<file path="src/rtl/t02_mem_arbiter.sv">
// t02_mem_arbiter: shares one single-port RAM between the instruction-fetch
// port and the data (load/store) port. Data wins by default. Defining
// T02_STARVE_GUARD_EN adds a counter that forces an instruction grant after
// STARVE_LIMIT consecutive data grants made while a fetch was waiting.
// Sequence per access: IDLE (grant) -> ISSUE -> WAIT (until !ram_busy) -> DONE.
module t02_mem_arbiter #(
    parameter int STARVE_LIMIT = 4
) (
    input  logic        CLK,
    input  logic        nRST,
    input  logic        imem_req,
    input  logic [31:0] imem_addr,
    output logic        i_ready,
    output logic [31:0] imem_rdata,
    input  logic        d_ren,
    input  logic        d_wen,
    input  logic [31:0] d_addr,
    input  logic [31:0] d_wdata,
    output logic        d_ready,
    output logic [31:0] d_rdata,
    output logic        ram_ren,
    output logic        ram_wen,
    output logic [31:0] ram_addr,
    output logic [31:0] ram_wdata,
    input  logic [31:0] ram_rdata,
    input  logic        ram_busy,
    output logic        arb_busy
);

    typedef enum logic [1:0] {
        ST_IDLE  = 2'd0,
        ST_ISSUE = 2'd1,
        ST_WAIT  = 2'd2,
        ST_DONE  = 2'd3
    } state_t;

    state_t      state_q, state_d;
    logic        is_write_q, is_write_d;   // latched op: 1 = store
    logic        owner_data_q, owner_data_d; // latched owner: 1 = data port
    logic [31:0] addr_q, addr_d;
    logic [31:0] wdata_q, wdata_d;
    logic [31:0] imem_rdata_q, imem_rdata_d;
    logic [31:0] d_rdata_q, d_rdata_d;

    logic        data_req;
    logic        force_instr;
    logic        grant_instr;
    logic        grant_data;

    assign data_req = d_ren | d_wen;

`ifdef T02_STARVE_GUARD_EN
    localparam int CNT_W = $clog2(STARVE_LIMIT + 1);

    logic [CNT_W-1:0] starve_cnt_q, starve_cnt_d;

    assign force_instr = imem_req && (starve_cnt_q == CNT_W'(STARVE_LIMIT));

    // Starvation counter: counts data grants that overtook a waiting fetch
    always_comb begin
        starve_cnt_d = starve_cnt_q;
        if (state_q == ST_IDLE) begin
            if (grant_instr || !imem_req) begin
                starve_cnt_d = '0;
            end else if (grant_data && (starve_cnt_q != CNT_W'(STARVE_LIMIT))) begin
                starve_cnt_d = starve_cnt_q + 1'b1;
            end
        end
    end

    // Starvation counter register
    always_ff @(posedge CLK or negedge nRST) begin
        if (!nRST) begin
            starve_cnt_q <= '0;
        end else begin
            starve_cnt_q <= starve_cnt_d;
        end
    end
`else
    assign force_instr = 1'b0;
`endif

    // Grant selection is only meaningful in IDLE; data wins unless forced
    assign grant_instr = (state_q == ST_IDLE) && imem_req && (force_instr || !data_req);
    assign grant_data  = (state_q == ST_IDLE) && data_req && !force_instr;

    // Next-state and latch updates; latched values are frozen after grant
    always_comb begin
        state_d      = state_q;
        is_write_d   = is_write_q;
        owner_data_d = owner_data_q;
        addr_d       = addr_q;
        wdata_d      = wdata_q;
        imem_rdata_d = imem_rdata_q;
        d_rdata_d    = d_rdata_q;
        case (state_q)
            ST_IDLE: begin
                if (grant_data) begin
                    // both enables high is treated as a store
                    is_write_d   = d_wen;
                    owner_data_d = 1'b1;
                    addr_d       = d_addr;
                    wdata_d      = d_wdata;
                    state_d      = ST_ISSUE;
                end else if (grant_instr) begin
                    is_write_d   = 1'b0;
                    owner_data_d = 1'b0;
                    addr_d       = imem_addr;
                    state_d      = ST_ISSUE;
                end
            end
            ST_ISSUE: begin
                // ram_busy cannot rise yet, so it is not looked at here
                state_d = ST_WAIT;
            end
            ST_WAIT: begin
                if (!ram_busy) begin
                    if (!is_write_q) begin
                        if (owner_data_q) begin
                            d_rdata_d = ram_rdata;
                        end else begin
                            imem_rdata_d = ram_rdata;
                        end
                    end
                    state_d = ST_DONE;
                end
            end
            ST_DONE: begin
                state_d = ST_IDLE;
            end
            default: begin
                state_d = ST_IDLE;
            end
        endcase
    end

    // State and latch registers
    always_ff @(posedge CLK or negedge nRST) begin
        if (!nRST) begin
            state_q      <= ST_IDLE;
            is_write_q   <= 1'b0;
            owner_data_q <= 1'b0;
            addr_q       <= '0;
            wdata_q      <= '0;
            imem_rdata_q <= '0;
            d_rdata_q    <= '0;
        end else begin
            state_q      <= state_d;
            is_write_q   <= is_write_d;
            owner_data_q <= owner_data_d;
            addr_q       <= addr_d;
            wdata_q      <= wdata_d;
            imem_rdata_q <= imem_rdata_d;
            d_rdata_q    <= d_rdata_d;
        end
    end

    // Outputs decode straight from state, so an async reset drops them at once
    assign ram_ren    = ((state_q == ST_ISSUE) || (state_q == ST_WAIT)) && !is_write_q;
    assign ram_wen    = ((state_q == ST_ISSUE) || (state_q == ST_WAIT)) && is_write_q;
    assign ram_addr   = addr_q;
    assign ram_wdata  = wdata_q;
    assign i_ready    = (state_q == ST_DONE) && !owner_data_q;
    assign d_ready    = (state_q == ST_DONE) && owner_data_q;
    assign imem_rdata = imem_rdata_q;
    assign d_rdata    = d_rdata_q;
    assign arb_busy   = (state_q != ST_IDLE);

endmodule
</file>
<file path="config.mk">
export PLATFORM = asap7
export DESIGN_NAME = t02_mem_arbiter
export DESIGN_NICKNAME = d
export VERILOG_FILES = /design/src/rtl/t02_mem_arbiter.sv
export SDC_FILE = /design/constraint.sdc
export NUM_CORES = 1
export LEC_CHECK = 0
export ABC_AREA = 1
export BUFFER_PORTS_ARGS = -buffer_cell BUFx2_ASAP7_75t_R
export CAP_MARGIN = 20
export CORE_MARGIN = 1.2
export CORE_UTILIZATION = 41
export CORNER = TC
export CTS_CLUSTER_SIZE = 16
export DETAILED_ROUTE_END_ITERATION = 8
export HOLD_SLACK_MARGIN = 6.0
export PLACE_DENSITY = 0.69
export SYNTH_ARGS = -nofsm -noshare
export SYNTH_HDL_FRONTEND = slang
export SYNTH_SLANG_ARGS = --single-unit
</file>
<file path="constraint.sdc">
# times in ps, capacitances in fF
create_clock -name CLK -period 215 [get_ports CLK]
set_input_delay 32.25 -clock CLK [delete_from_list [all_inputs] [get_ports CLK]]
set_output_delay 32.25 -clock CLK [all_outputs]
set_load 5 [all_outputs]
</file>
==> metrics list, run 1 <==
* Worst-path clk slew: about 17 ps
* Clock root cell: BUFx4_ASAP7_75t_R
* Final WL: ~4100 um
* Post-synthesis instance total: about 760
* Fraction of registers with async set or reset after synthesis: 100%
* Routed wire per std cell: approximately 2.3 um
- The startpoint identified for the worst register-to-register timing path is state_q[1]$_DFFE_PN0P_.
- Number of iterations in the first detailed-routing pass: 4
- The repair_antennas step left the layout with diodes totalling 0.
- Period Utilization, post-route: 138%
* Post-route setup TNS: -6729 ps
- In this run, the combinational gates consume approximately two thirds of the power.
- Routed vias: about 11,000
- Summed over all instances, the cell type with the most area after synthesis is DFFASRHQNx1_ASAP7_75t_R.
- IR analysis of the VDD net gives a maximum drop of ~19,000 uV.
- For this run the aggregate overflow at the end of global routing stands at 0.
- In this run the worst path has a maximum fanout of 3.
* Cell area power density: ~34,000 mW/mm^2
- Maximum clock rate: ~3400 MHz
- The longest clock path from root to sink contains 2 buffers.
- Main area contributors after synthesis: DFFASRHQNx1_ASAP7_75t_R 45%, OAI21x1_ASAP7_75t_R 14%, NAND3x1_ASAP7_75t_R 9.3%, INVx1_ASAP7_75t_R 6.5%, NAND2x2_ASAP7_75t_R 3.6%
- Global routing used 12.4% of the available tracks.
- Final clock skew: about 4.6 ps
- Starting density of the core: a little over two fifths
* Minimum period implied by the final worst setup slack: about 300 ps
* Startpoint Class: flop
* Overall die area: approximately 350 um^2
- Synth Warn #: 1
- In this run, synthesis produced a sequential element count of roughly 130.
* Start point of the critical path: state_q[1]$_DFFE_PN0P_
* Number of buffers created by CTS: 17
- At the end of routability-driven placement, the weighted congestion stood at between 0.5 and 0.6.
- Net switching power: approximately 3.1 mW
* Max-cap viol count: 0
- Fin nets: 1,844
- The hold violation total from the final report came to 0.
* Most common cell after layout, fill and taps aside: BUFx2_ASAP7_75t_R
- In this run the remaining antenna-violating nets after routing total 0.
- In this run the core area contains 60 standard-cell rows.
- During placement, the flow inserted port buffers numbering roughly 270.
* Cell Area, Synth: around 110 um^2
- Of the total power, the share spent switching nets is between 40 and 50%.
- Once routing completed, OpenROAD measured the worst setup slack at -82.5 ps.
* Proportion of synthesized chip area in sequential cells: 45.4%
* Count of endpoints failing setup in the final report: roughly 210
* Fraction of power consumed by sequential logic: 20.4%
* Total core area: 264 um^2
* RSZ-0062 raised after global routing: yes
* DRC: 0
- Clk sinks: about 130
- Once detailed placement completed, the half-perimeter wirelength came to roughly 2000 um.
* Violation count after the first detailed-route iteration: 150
- Run status: finished with violations
* TritonCTS clock tree: built
* Data arrival time at the worst-slack endpoint: between 200 and 300 ps
- Post-synthesis to final-layout area growth: 85.3%
* Clock H-tree levels: 4
- The first global-routing pass estimated between 5000 and 6000 um of wire.
* Die span in y: around 19 um
- STA classifies the critical path endpoint as an output pin.
- Critical Path RT: around 180 ps
- The via count of the first global-routing pass is approximately 10,000.
- In the final layout, the share of cells above drive strength 1 is about three fifths.
- Filler Cells Inserted: 880
- Pin count of the biggest net entering global routing: 55
- After synthesis, the netlist uses 23 different library cells.
* Area fraction of the dominant cell type after synthesis: between 40% and 50%
- For the pin with the worst max-slew slack, the measured transition is approximately 130 ps.
- Post-Layout Cell Count: 1,843
* Most common flop cell mapped by yosys: DFFASRHQNx1_ASAP7_75t_R
* Syn avg cell area: 0.146 um^2
- In this run the tightest slew margin relative to its limit is between 50% and 60%.
- For this design the static power due to leakage is about 180 nW.
- Pins over their slew limit: 0
- Placed instance count: about 1,300
- Internal power: between 3 and 4 mW
* Commonest cells after routing, fill and taps aside: 460 x BUFx2_ASAP7_75t_R, 248 x BUFx3_ASAP7_75t_R, 132 x DFFASRHQNx1_ASAP7_75t_R, 132 x TIEHIx1_ASAP7_75t_R, 128 x OAI21x1_ASAP7_75t_R
- Violations in the final reports: setup timing
* Setup CP Type: flop to output pin
* Horizontal die dimension: about 19 um
* Ports: roughly 270
- Dividing the detail-routed via count by the number of cells gives a little over 6.
* Hold Crit Start: imem_addr[25]
* Part of the power in the clock network: between 10 and 15%
- The path class of the tightest hold or removal check is input pin to flop.
- Clock Latency Late Sink: roughly 84 ps
final cells by class:
class | instances | area [um^2] | area share [%]
tap | 120 | 3.50 | 1.71
clock inverter | 15 | 2.92 | 1.43
inverter | 168 | 8.43 | 4.12
multi-input combinational | 404 | 50.5 | 24.7
sequential | 132 | 50.0 | 24.5
timing repair buffer | 855 | 79.8 | 39.0
tie | 132 | 5.77 | 2.83
clock buffer | 17 | 3.37 | 1.65
Yosys cell counts, types with 6 or more instances:
cell,instances
BUFx2_ASAP7_75t_R,16
BUFx6f_ASAP7_75t_R,11
NAND2x1_ASAP7_75t_R,41
DFFASRHQNx1_ASAP7_75t_R,132
INVx1_ASAP7_75t_R,165
AOI21x1_ASAP7_75t_R,32
AO21x1_ASAP7_75t_R,33
NAND2x2_ASAP7_75t_R,27
BUFx3_ASAP7_75t_R,12
NOR2x1_ASAP7_75t_R,40
NAND3x1_ASAP7_75t_R,64
BUFx12f_ASAP7_75t_R,6
BUFx4f_ASAP7_75t_R,7
AND2x2_ASAP7_75t_R,32
OAI21x1_ASAP7_75t_R,128
layer usage:
| metal | GRT usage, % | routed length [um] |
|---|---|---|
| M7 | 0 | 1 |
| M6 | 0 | 2 |
| M5 | 2.66 | 166 |
| M4 | 6.09 | 636 |
| M3 | 26.7 | 2150 |
| M2 | 25.0 | 1190 |
per-stage QoR:
step	instance area, um^2	hold slack [ps]	util (%)	setup WS (ps)	power, mW
after global placement	143	40.8	54.0	-20.7	4.56
after global routing	204	5.41	77.3	-91.3	7.22
after CTS	193	-1.28	73.1	-84.5	6.50
final	204	8.83	77.3	-82.5	7.04
after detailed placement	143	41.3	54.0	-22.5	4.58
after floorplan	120	11.1	-	-18.7	3.88
critical path, stage by stage, from the launching register on:
cell and delay [ps]:
DFFASRHQNx1_ASAP7_75t_R 77, BUFx6f_ASAP7_75t_R 26, XNOR2x2_ASAP7_75t_R 39, NOR2x1_ASAP7_75t_R 12
BUFx3_ASAP7_75t_R 24
logic make-up after synthesis:
kind of cell	after synthesis	share of synthesized area, %
other	1	0.0397
AOI/OAI and AO/OA	195	19.8
and+or+nand+nor	208	22.3
buffers and inverters	220	12.4
xor gates and xnor gates	1	0.145
DFF	132	45.4
state kept, by name, summed over array words and instances, names as in the netlist:
register,count
d_rdata,32
imem_rdata,32
ram_addr,32
ram_wdata,32
state_q,2
is_write_q,1
owner_data_q,1
power groups by stage:
stage | registers (mW) | clock network [mW] | logic [mW]
after floorplan | 1.40 | 0 | 2.47
after global placement | 1.41 | 0 | 3.14
after detailed placement | 1.41 | 0 | 3.16
after CTS | 1.42 | 0.775 | 4.30
after global routing | 1.45 | 0.803 | 4.97
final | 1.44 | 0.779 | 4.82
worst paths after layout:
| path | to | slack [ps] | cells after the start |
|---|---|---|---|
| worst max-delay path | ram_wen | -82 | 4 |
| worst min-delay path | ram_addr[25]$_DFFE_PN0P_ | 9 | 5 |
| worst max register to register | d_rdata[14]$_DFFE_PN0P_ | -59 | 9 |
| worst min register to register | imem_rdata[1]$_DFFE_PN0P_ | 66 | 3 |
| max in group asynchronous | ram_wdata[6]$_DFFE_PN0P_ | 94 | 6 |
| min in group asynchronous | is_write_q$_DFFE_PN0P_ | 21 | 5 |
what timing repair did:
action	in CTS	in global routing
pin swaps	48	18
hold endpoints to repair	231	42
hold buffers	289	39
setup endpoints to repair	263	263
setup buffers	115	76
gates cloned	16	4
gates resized for setup	406	56
No activity file was read; power rests on OpenSTA's default activity.
==> inputs of run 2 (changes only) <==
- SKIP_LAST_GASP: unset -> 1
==> run 2 against run 1 <==
The run still ends with setup timing unresolved. Die area stayed put. Clock skew is 0.29 ps higher. Sequential cell count is the same. Global-route usage fell by 0.36 points.
==> metrics list, run 2 (synthesis results as in run 1) <==
* Relative slew slack: 62.7% (+3.2 points)
* Highest layer used for signal routing: M5
- The highest net fanout along the worst path was 3 (unchanged).
- The overall die height was 18.8 um (unchanged).
- Starting density of the core: 41.7% (unchanged)
* Setup CP Type: flop to output pin
- The checks that failed: setup timing.
- RSZ-0062 raised after global routing: yes
- GRT Resource Usage Total: 12.0% (-0.36 points)
- Clock root cell: BUFx4_ASAP7_75t_R
- Clk sinks: 132 (unchanged)
* Data arrival time at the worst-slack endpoint: 266 ps (about the same)
- The clock-pin slew of the registers on the worst-case setup and hold paths was 19 ps (+2 ps).
- The clock period minus final worst setup slack was 298 ps (+0.910 ps).
* Post-DP HPWL: 1990 um (unchanged)
- TritonCTS clock tree: built
- The first-pass GRT wire length was 5410 um (-2.7%).
- Critical Path RT: 183 ps (about the same)
* Final weighted congestion in routability-driven placement: 0.545 (unchanged)
- The number of instances on the worst hold path was 5 (unchanged).
* Cell area power density: 34,500 mW/mm^2 (about the same)
- STA classifies the critical path startpoint as a flop.
* Number of iterations in the first detailed-routing pass: 6 (+2)
- Violation count after the first detailed-route iteration: 160 (+6.7%)
* Horizontal die dimension: 18.8 um (unchanged)
* Number of buffers created by CTS: 17 (unchanged)
- The sum of M4 wire segment lengths after detailed routing came to 624 um (-1.9%).
- CP max stage cell: DFFASRHQNx1_ASAP7_75t_R
* Input/output buffers: 266 (unchanged)
- The stage delay of the slowest cell on the critical path was 77 ps (about the same).
* Fraction of final layout cells with drive strength greater than 1: 60.8% (+0.11 points)
- The core box area came to 264 um^2 (unchanged).
- The via count of the first global-routing pass is 10,300 (-0.61%).
- M3 layer wire length in the routed design: 2120 um (-1.5%)
- Final hold violations: 0 (unchanged)
* Minimum setup slack in the final design: -83.4 ps (-0.910 ps)
- Number of inserted diodes: 0 (unchanged)
- Overall die area: 353 um^2 (unchanged)
* DRC: 0 (unchanged)
* Maximum number of buffers from clock root to sink: 2 (unchanged)
- The worst setup path is captured at an output pin.
- The reported leakage power came to 179 nW (-0.30%).
* Clock H-tree levels: 4 (unchanged)
* Final clock skew: 4.89 ps (+0.289 ps)
- The remaining global-route overflow came to 0 (unchanged).
- The post-route setup TNS came to -6643 ps (+86.8 ps).
- Cell chain of the critical path: BUFx6f > XNOR2x2 > NOR2x1 > BUFx3
- Class of the most critical hold timing path: input pin to flop
* Max-cap viol count: 0 (unchanged)
- The run finished, with violations left.
* Final WL: 4100 um (-1.1%)
* Clock Latency Late Sink: 84 ps (about the same)
- Via/cell ratio: 6.15 (-1.2%)
- The antenna violation net count after detailed routing came to 0 (unchanged).
- Most common cell after layout, fill and taps aside: BUFx2_ASAP7_75t_R
- Period Utilization, post-route: 139% (+0.42 points)
- Routed vias: 11,400 (-0.64%)
- The count of pins on the block boundary was 267 (unchanged).
- The net total in the final layout is 1,854 (+0.54%).
- The slew of the pin with the lowest slew margin was 119 ps (-10.3 ps).
- The worst ir drop on vdd came to 18,200 uV (-4.4%).
- The worst hold-check slack is 8.45 ps (-0.379 ps).
- The total setup violations reported at the end of the flow is 212 (-0.93%).
- Routed wire per std cell: 2.21 um (-1.6%)
* Pins over their slew limit: 0 (unchanged)
- The total routed wire length on the M2 layer came to 1180 um (-1.3%).
- The cell count of the worst reg-to-reg path was 9 (unchanged).
- Pin count of the biggest net entering global routing: 55 (unchanged)
- Maximum clock rate: 3350 MHz (-0.31%)
- Post-synthesis to final-layout area growth: 85.1%
- Commonest cells after routing, fill and taps aside: 462 x BUFx2_ASAP7_75t_R, 255 x BUFx3_ASAP7_75t_R, 132 x DFFASRHQNx1_ASAP7_75t_R, 132 x TIEHIx1_ASAP7_75t_R, 128 x OAI21x1_ASAP7_75t_R
- Row Count: 60 (unchanged)
## run 2: stage by stage
| step | util, % | cells | cell area [um^2] | total power [mW] | worst slack (ps) |
|---|---|---|---|---|---|
| 3_5_place_dp | 54.0 | 1277 | 143 | 4.58 | -22.5 |
| 5_1_grt | 77.3 | 1853 | 204 | 7.22 | -91.4 |
| 4_1_cts | 72.7 | 1729 | 192 | 6.46 | -84.5 |
| 6_report | 77.3 | 1853 | 204 | 7.03 | -83.4 |
| 2_1_floorplan | - | 888 | 120 | 3.88 | -18.7 |
| 3_3_place_gp | 54.0 | 1277 | 143 | 4.56 | -20.7 |
## run 2: area by class of cell
class	count	area, um^2
Fill cell	891	60.1
Clock inverter	15	2.92
Tie cell	132	5.77
Timing Repair Buffer	865	80.4
Inverter	168	8.44
Sequential cell	132	50.0
Multi-Input combinational cell	404	49.6
Tap cell	120	3.50
Clock buffer	17	3.37
## run 2: layer usage
layer | up-vias | GRT usage (%)
M2 | 5995 | 24.4
M7 | - | 0
M4 | 196 | 5.52
M5 | 0 | 2.67
M3 | 1083 | 26.1
M6 | 0 | 0
M1 | 4114 | -
## run 2: power breakdown
part | switching [mW] | leakage [nW] | internal [mW] | total (mW)
Combinational | 2.50 | 149 | 2.31 | 4.81
Sequential | 0.204 | 22.7 | 1.24 | 1.44
Clock | 0.399 | 7.55 | 0.380 | 0.779
Total | 3.10 | 179 | 3.93 | 7.03
## run 2: final timing paths
kind,to,start,slack (ps)
setup / recovery,ram_wen,state_q[1]$_DFFE_PN0P_,-83
hold / removal,ram_addr[5]$_DFFE_PN0P_,imem_addr[5],8
setup reg to reg,d_rdata[3]$_DFFE_PN0P_,state_q[1]$_DFFE_PN0P_,-57
hold reg to reg,imem_rdata[1]$_DFFE_PN0P_,imem_rdata[1]$_DFFE_PN0P_,66
max in group asynchronous,ram_wdata[12]$_DFFE_PN0P_,nRST,96
min in group asynchronous,ram_addr[1]$_DFFE_PN0P_,nRST,18
## run 2: timing repair
item	in CTS	in global routing
setup buffers	115	83
hold endpoints to repair	231	48
endpoints found under the setup margin	263	263
resized for setup	388	63
pin swaps	45	16
gates cloned	16	5
hold buffers	289	41
## run 2: critical path, delay by kind of cell, from the launching register on
kind | cells | cell delay, ps
flops | 1 | 77
buf+inv | 2 | 51
xor+xnor | 1 | 39
simple gates | 1 | 12
==> inputs of run 3 (changes only) <==
- PLACE_DENSITY: 0.69 -> 0.67
- clock period: 215 -> 370 ps (I/O delays scaled with it)
==> run 3 against run 2 <==
The flow now finishes without violations. First-iteration DRC count down 5.0%. Sequential share of layout area is 8.1 points higher. Wire length is 37% lower. Power down 57%. Count of clock-buffer cells in the layout up 1. Global-route usage shrank 3.0 points. Largest cell class is now sequential cells.
==> metrics list, run 3 (synthesis results as in run 1) <==
- The total setup violations reported at the end of the flow was 0 (-100%).
- The area after detailed placement came to 135 um^2 (-5.2%).
* Run status: finished clean
* Ports: 267 (unchanged)
- Filler Cells Inserted: 1,430 (+60%)
* Critical R2R Launch: state_q[1]$_DFFE_PN0P_
- The final routed DRC violation total came to 0 (unchanged).
- The die span in x is 18.8 um (unchanged).
- The global routing usage summed across all routing layers came to 9.03% (-3.0 points).
* Endpoint class of the critical path: output pin
- Pin count of the biggest net entering global routing: 58 (+5.5%)
- The library cell used most frequently in the layout, excluding fill and tap cells, is BUFx2_ASAP7_75t_R.
* Clk sinks: 132 (unchanged)
* RSZ-0062 raised after global routing: no
* Pins over their slew limit: 0 (unchanged)
- The initial core utilization was 41.7% (unchanged).
* Fin nets: 1,445 (-22%)
- Setup CP Type: flop to output pin
* Commonest cells after routing, fill and taps aside: 433 x BUFx2_ASAP7_75t_R, 165 x INVx1_ASAP7_75t_R, 132 x DFFASRHQNx1_ASAP7_75t_R, 132 x TIEHIx1_ASAP7_75t_R, 128 x OAI21x1_ASAP7_75t_R
- The latest clock arrival within the worst-skew pair was 86 ps (+2 ps).
- Data arrival time at the worst-slack endpoint: 305 ps (+39 ps)
- Final weighted congestion in routability-driven placement: 0.541 (-0.81%)
- Input/output buffers: 266 (unchanged)
- The clock buffer count from CTS came to 17 (unchanged).
- Number of iterations in the first detailed-routing pass: 3 (-3)
- Maximum number of buffers from clock root to sink: 2 (unchanged)
- The area of all placed cells without fillers was 153 um^2 (-25%).
- Worst slew pin tran: 188 ps (+69.1 ps)
* Wl on M2: 886 um (-25%)
* Period Utilization, post-route: between 90% and 100%
- Relative slew slack: 41.1% (-22 points)
- Based on the critical path, the design can be clocked at up to roughly 2800 MHz.
* Post-synthesis to final-layout area growth: 39.0%
- Worst-path clk slew: 18 ps (about the same)
- Total core area: 264 um^2 (unchanged)
* Final clock skew: 7.82 ps (+2.93 ps)
- The routed wire length per instance came to 1.79 um (-19%).
- The worst ir drop on vdd was 8000 uV (-56%).
- The worst setup slack after layout came to 9.12 ps (+92.5 ps).
* Number of inserted diodes: 0 (unchanged)
* TritonCTS clock tree: built
- Area taken by flip-flops and latches: 50.0 um^2 (unchanged)
- Final hold violations: 0 (unchanged)
- Routed vias: 8,522 (-25%)
* Max-cap viol count: 0 (unchanged)
- Post-DP HPWL: 1830 um (-8.0%)
- The worst hold path belongs to the class input pin to async pin.
- Global-route wire length before repair: 4090 um (-24%)
* Via/cell ratio: 5.90 (-4.0%)
- M4 WL post-DR: 381 um (-39%)
* Final WL: 2590 um (-37%)
* Reg2Reg Depth: 6 (-3)
- The total area of multi-input combinational cells came to 46.6 um^2 (-6.2%).
- The post-route setup TNS came to 0 ps (+6643 ps).
* Row Count: 60 (unchanged)
- Cell area power density: 19,800 mW/mm^2 (-42%)
* Clock root cell: BUFx4_ASAP7_75t_R
* Via count of the first global-routing pass: 8,254 (-20%)
- Leftover overflow at the end of global routing: 0 (unchanged)
- Violation count after the first detailed-route iteration: 152 (-5.0%)
- The share of final-layout standard cells stronger than drive strength 1 came to 41.7% (-19 points).
* M3 layer wire length in the routed design: 1210 um (-43%)
* Leak Pwr: 103 nW (-42%)
* DRT antenna net count: 0 (unchanged)
- The highest net fanout along the worst path was 36 (+33).
* Critical register-to-register path endpoint: ram_addr[21]$_DFFE_PN0P_
- The register-to-register setup slack was 59 ps (+116 ps).
- The overall die height is 18.8 um (unchanged).
* Clock H-tree levels: 4 (unchanged)
- Minimum period implied by the final worst setup slack: between 300 and 400 ps
- Overall die area: 353 um^2 (unchanged)
- Critical Path RT: 315 ps (+132 ps)
- STA classifies the critical path startpoint as a flop.
- Post-Place Worst Slack: 68.5 ps (+91.0 ps)
## run 3: changes by cell type in the layout (fill, tap and decap cells not counted), moves of 21 or more
| cell | delta |
|---|---|
| BUFx3_ASAP7_75t_R | -248 |
| BUFx2_ASAP7_75t_R | -29 |
| BUFx6f_ASAP7_75t_R | -99 |
| AND2x2_ASAP7_75t_R | +21 |
| INVx2_ASAP7_75t_R | -69 |
| AND2x4_ASAP7_75t_R | -21 |
| BUFx12f_ASAP7_75t_R | -25 |
| INVx1_ASAP7_75t_R | +69 |
## run 3: metal layers
| layer | global-route usage, % | vias to the layer above | share of wire (%) |
|---|---|---|---|
| M3 | 17.4 | 518 | 47 |
| M1 | - | 3301 | - |
| M4 | 5.56 | 131 | 15 |
| M2 | 19.0 | 4572 | 34 |
| M6 | 0 | 0 | 0 |
| M7 | 0 | - | 0 |
| M5 | 2.75 | 0 | 4.5 |
## run 3: cell type report
cell class	count	area share, %
sequential	132	32.6
multi-input combinational	404	30.4
timing repair buffer	456	22.5
inverter	168	4.85
tie	132	3.77
clock buffer	18	2.31
tap	120	2.28
clock inverter	14	1.25
## run 3: stage by stage
step	power [mW]	hold WS [ps]	util [%]	cells
CTS	3.05	9.92	57.9	1442
global route	3.15	6.92	58.0	1444
floorplan	2.19	34.3	-	888
detailed placement	2.51	65.7	51.2	1242
finish	3.04	7.86	58.0	1444
global placement	2.50	65.1	51.2	1242
## run 3: power breakdown
part	internal (mW)	switching [mW]
Combinational	0.635	1.16
Clock	0.222	0.207
Sequential	0.719	0.0956
Total	1.58	1.46
## run 3: worst max-delay path by stage
stage / start / to / slack (ps)
CTS: state_q[0]$_DFFE_PN0P_ / arb_busy / 3
detailed placement: state_q[0]$_DFFE_PN0P_ / ram_addr[15]$_DFFE_PN0P_ / 68
global route: state_q[1]$_DFFE_PN0P_ / arb_busy / 0.03
floorplan: owner_data_q$_DFFE_PN0P_ / d_ready / 119
finish: state_q[1]$_DFFE_PN0P_ / arb_busy / 9
global placement: state_q[0]$_DFFE_PN0P_ / ram_addr[21]$_DFFE_PN0P_ / 72
## run 3: timing repair
item | in CTS | in global routing
endpoints found under the setup margin | 0 | 1
endpoints found under the hold margin | 185 | 0
hold buffers | 168 | 0
setup buffers | 0 | 2
gates resized for setup | 0 | 1
## run 3: worst max-delay path: stages (launching register included)
cell and delay (ps):
DFFASRHQNx1_ASAP7_75t_R 80, NAND2x2_ASAP7_75t_R 32, BUFx8_ASAP7_75t_R 48, BUFx2_ASAP7_75t_R 44
